<file path="src/rtl/hazard_scoreboard.sv">
// ID-stage interlock: scoreboard of in-flight writes plus mul/div busy counter; stall is combinational from state.
// id_stall holds IF/ID, and holding is the only backpressure. A flush clears all state the next cycle.
module hazard_scoreboard #(
    parameter int NUM_SRC = 2,
    parameter int NUM_ENT = 4,
    parameter int LAT_W   = 2,
    parameter int MD_W    = 6
) (
    input  logic                 clk,
    input  logic                 reset,
    input  logic                 id_valid,
    input  logic [NUM_SRC*5-1:0] id_src_flat,
    input  logic [NUM_SRC-1:0]   id_src_use,
    input  logic                 id_reads_hilo,
    input  logic [4:0]           id_dst,
    input  logic [LAT_W-1:0]     id_dst_lat,
    input  logic                 id_md_start,
    input  logic [MD_W-1:0]      id_md_cycles,
    input  logic                 pipe_adv,
    input  logic                 flush,
    output logic                 id_stall,
    output logic [NUM_SRC-1:0]   src_stall,
    output logic                 sb_full,
    output logic                 hilo_busy
);

    localparam logic [LAT_W-1:0] CNT_ONE = 1;
    localparam logic [MD_W-1:0]  MD_ONE  = 1;

    logic [NUM_ENT-1:0] ent_vld;
    logic [4:0]         ent_dst [NUM_ENT];
    logic [LAT_W-1:0]   ent_cnt [NUM_ENT];
    logic [MD_W-1:0]    md_cnt;

    logic               need_alloc;
    logic               id_fire;
    logic               alloc_en;
    logic [NUM_ENT-1:0] alloc_oh;
    logic               alloc_found;

    for (genvar i = 0; i < NUM_SRC; i++) begin : g_src
        logic [4:0]         src;
        logic [NUM_ENT-1:0] hit_vec;
        assign src = id_src_flat[5*i +: 5];
        for (genvar e = 0; e < NUM_ENT; e++) begin : g_hit
            assign hit_vec[e] = ent_vld[e] && (ent_dst[e] == src);
        end
        // $0 is hardwired zero, so it never carries a hazard
        assign src_stall[i] = id_valid && id_src_use[i] && (src != 5'd0) && (|hit_vec);
    end

    assign sb_full    = &ent_vld;
    assign hilo_busy  = (md_cnt != '0);
    assign need_alloc = (id_dst != 5'd0) && (id_dst_lat != '0);

    assign id_stall = (|src_stall)
                    | (id_valid && need_alloc && sb_full)
                    | (id_valid && (id_reads_hilo || id_md_start) && hilo_busy);

    assign id_fire  = id_valid && !id_stall && !flush;
    assign alloc_en = id_fire && need_alloc;

    always_comb begin
        alloc_oh    = '0;
        alloc_found = 1'b0;
        for (int e = 0; e < NUM_ENT; e++) begin
            if (!ent_vld[e] && !alloc_found) begin
                alloc_oh[e] = 1'b1;
                alloc_found = 1'b1;
            end
        end
    end

    always_ff @(posedge clk) begin
        if (reset) begin
            ent_vld <= '0;
            md_cnt  <= '0;
            for (int e = 0; e < NUM_ENT; e++) begin
                ent_dst[e] <= 5'd0;
                ent_cnt[e] <= '0;
            end
        end else if (flush) begin
            ent_vld <= '0;
            md_cnt  <= '0;
            for (int e = 0; e < NUM_ENT; e++) begin
                ent_cnt[e] <= '0;
            end
        end else begin
            for (int e = 0; e < NUM_ENT; e++) begin
                if (alloc_en && alloc_oh[e]) begin
                    ent_vld[e] <= 1'b1;
                    ent_dst[e] <= id_dst;
                    ent_cnt[e] <= id_dst_lat;
                end else if (ent_vld[e] && pipe_adv) begin
                    // an allocated entry always has cnt >= 1, so 1->0 retires it
                    ent_cnt[e] <= ent_cnt[e] - CNT_ONE;
                    if (ent_cnt[e] == CNT_ONE) begin
                        ent_vld[e] <= 1'b0;
                    end
                end
            end
            if (id_fire && id_md_start) begin
                md_cnt <= id_md_cycles;
            end else if (md_cnt != '0) begin
                md_cnt <= md_cnt - MD_ONE;
            end
        end
    end

endmodule

</file>
<file path="config.mk">
export PLATFORM = ihp-sg13g2
export DESIGN_NAME = hazard_scoreboard
export DESIGN_NICKNAME = d
export VERILOG_FILES = /design/src/rtl/hazard_scoreboard.sv
export SDC_FILE = /design/constraint.sdc
export NUM_CORES = 1
export LEC_CHECK = 0
export ABC_AREA = 1
export BUFFER_PORTS_ARGS = -buffer_cell sg13g2_buf_4
export CORE_MARGIN = 22
export CORE_UTILIZATION = 40
export DETAILED_ROUTE_END_ITERATION = 6
export GPL_TIMING_DRIVEN = 0
export SLEW_MARGIN = 20
export SYNTH_ARGS = -nofsm -noshare
export SYNTH_HDL_FRONTEND = slang
export SYNTH_SLANG_ARGS = --single-unit
</file>
<file path="constraint.sdc">
create_clock -name clk -period 2 [get_ports clk]
set_clock_uncertainty 0.15 [all_clocks]
set_input_delay 0.2 -clock clk [delete_from_list [all_inputs] [get_ports clk]]
set_output_delay 0.2 -clock clk [all_outputs]
set_load 0.05 [all_outputs]
</file>
==> flow_summary.ini <==
[worst_setup_path]
crit_chain = dlygate4sd3_1 -> buf_4 -> nor2_1 -> a22oi_1 -> nand2_1 -> nand2_1 -> nand2_1 -> nand2_2 -> nor3_2 -> buf_8 -> nand2_2 -> nor3_2 -> nand2_2 -> buf_4 -> o21ai_1
max_stage_delay_ns = 0.36
endpoint_kind = flop
r2r_cells = 15
worst_path_max_delay_cell = dlygate4sd3_1
arrival_ns = 1.84
setup.worst_path.end = ent_dst[3][2]$_SDFFCE_PN0P_
r2r-end = ent_dst[3][2]$_SDFFCE_PN0P_
r2r_start = md_cnt[1]$_SDFFE_PP0P_
critPathKind = input port to flop
path_max_fanout = 6
r2r_setup_slack_ns = 0.15
crit_required_ns = 1.96
cp-start-kind = input port
crit_start = id_dst[1]

[die]
core.rowCount = 28
pin_count = 37
die_w_um = 151
die_h_um = 151
initial_core_util = 0.405
num_tap_cells = 0
coreArea_um2 = 11300
die_area_um2 = 22800

[min_path]
hp-class = input port to flop

[clocking]
cts.sinks = 38
clock_latency_ns = 0.24
cts.clk_slew.worst_paths_ns = 0.05
cts_made_buffers = 9
htreeDepth = 3
cts_tree = done
clockBufferDepth = 2
cts_root_buf = buf_4

[cells_and_area]
design_area_um2 = 5700
multi_input_area_um2 = 2490
drive_above_1_share = 0.148
register_area_um2 = 1860
syn_to_final_growth_pct = 24.1
diodes = 0
nNetsFinal = 485
mostFrequentLayoutCells = nand2_1, nor2_1, buf_4
layout_commonest_cell = nand2_1
fin_util = 0.503
n_fill_cell = 706

[grt]
grt_max_degree = 9
antenna_found_initial = 0
grt_util_all_layers = 0.0623
overflow = 0
grt_pass1_wl_mm = 15.4
grt_pass1_vias = 2447

[timing]
fin_crit_ns = 1.88
finalCritPeriodShare = 0.940
fmax_ghz = 0.532
worst_slew_margin_rel = 0.857
finalHoldViolations = 0
maxSlewViolCount = 0
setup_viol_count_final = 0
drv_fanout = 0
tightest_slew_ns = 0.358

[power_and_ir_drop]
vdd_drop_max_uv = 11500
power-per-cell-area_nw_per_um2 = 310
p_leak_uw = 0.372

[route]
post_drt_wl_per_cell_um = 21.9
drt_iter0_drc = 144
routed_wl_mm = 9.92
routed-wl-metal4_um = 260
wl_metal2_mm = 4.96
via_count = 2423
vias_per_cell = 5.35
wl_metal3_mm = 4.70
drt_pass1_iterations = 4
antenna_left = 0
drc_errors = 0

[synthesis]
yosysSeqAreaShare = 0.405
syn_inst = 359
yosysWarnings = 1
postSynthAreaPerCell_um2 = 12.8
synth_cell_types = 24
synth_area_um2 = 4590
synth_seq_cells = 38

[run]
cap_violations = 0

[place]
dp_hpwl_mm = 7.94
gp_congestion = 0.489
placed_area_um2 = 5370
port_buffers = 35

[outcome]
status = completed
kinds of logic (layout without fill, tap and decap cells):
logic type	Yosys count	count (layout)	synth area share
AND/OR/NAND/NOR	198	198	0.354
flip-flops	38	38	0.405
buffers and inverters	45	102	0.0537
AO/OA/AOI/OAI	50	50	0.0999
XOR/XNOR	27	27	0.0853
other	1	38	0.00158
power breakdown:
group	switching, µW	internal, µW	total, µW
combinational	187	139	326
sequential	15.6	1070	1080
clock	188	168	356
through the flow:
step | power, µW | setup slack [ns] | std cells | setup TNS (ns) | hold WS, ns
after global routing | 1840 | -0.00422 | 453 | -0.00422 | 0.00595
final | 1770 | 0.119 | 453 | 0 | 0.0119
after detailed placement | 1400 | -0.0242 | 431 | -0.0380 | 0.158
after CTS | 1760 | 0.0410 | 449 | 0 | 0.00628
after floorplan | 1290 | 0.0623 | 396 | 0 | 0.139
after global placement | 1400 | -0.0109 | 431 | -0.0149 | 0.154
worst max-delay path: cells and delay by family:
family          cells  cell delay [ns]
simple gates        9             0.75
compound gates      2             0.20
buf+inv             4             0.68
worst min-delay path by stage:
stage / from / endpoint / slack (ns) / depth (start not counted)
after floorplan: ent_cnt[2][1]$_DFFE_PP_ / ent_cnt[2][1]$_DFFE_PP_ / 0.14 / 2
after global placement: ent_cnt[2][1]$_DFFE_PP_ / ent_cnt[2][1]$_DFFE_PP_ / 0.15 / 2
after detailed placement: ent_cnt[2][1]$_DFFE_PP_ / ent_cnt[2][1]$_DFFE_PP_ / 0.16 / 2
after CTS: id_dst[2] / ent_dst[0][2]$_SDFFCE_PN0P_ / 0.006 / 3
after global routing: id_dst[2] / ent_dst[1][2]$_SDFFCE_PN0P_ / 0.006 / 3
final: id_dst[2] / ent_dst[0][2]$_SDFFCE_PN0P_ / 0.01 / 3
synth_stat cells:
master / n / share of area
nand2_1: 80 / 0.13
nor2_1: 51 / 0.081
inv_1: 44 / 0.052
dfrbpq_1: 38 / 0.41
o21ai_1: 35 / 0.069
nor3_1: 15 / 0.030
xnor2_1: 14 / 0.044
xor2_1: 13 / 0.041
a21oi_1: 12 / 0.024
nand3_1: 12 / 0.024
nor2b_1: 9 / 0.018
nand2b_1: 8 / 0.016
nand2_2: 5 / 0.012
nand4_1: 5 / 0.012
a22oi_1: 3 / 0.0071
nand2b_2: 3 / 0.0095
nor3_2: 3 / 0.011
nor2_2: 2 / 0.0047
nor4_1: 2 / 0.0047
and2_1: 1 / 0.0020
buf_1: 1 / 0.0016
nand3b_1: 1 / 0.0028
or2_1: 1 / 0.0020
tiehi: 1 / 0.0016
per-layer routing:
layer	vias up	track usage	part of all wire
Metal4	0	0.00125	0.026
Metal5	-	0	0
Metal2	1055	0.150	0.50
Metal3	38	0.104	0.47
Metal1	1330	-	-
layout make-up:
class | count | area share
sequential | 38 | 0.327
buffer | 1 | 0.00127
clock buffer | 9 | 0.0229
timing repair buffer | 46 | 0.118
inverter | 44 | 0.0427
multi-input combinational | 275 | 0.438
tie | 38 | 0.0484
clock inverter | 2 | 0.00191
what timing repair did:
action                     CTS  global route
pin swaps                    1             3
gates cloned                 0             0
setup buffers                1             4
hold buffers                 6             0
resized for setup            0             7
setup endpoints to repair    2            24
hold endpoints to repair     5             0
flip-flops by register name (all words and copies together) (netlist names):
name and cells:
ent_dst 20, ent_cnt 8, md_cnt 6, ent_vld 4
Note: power is estimated with default switching activity, not from simulation.
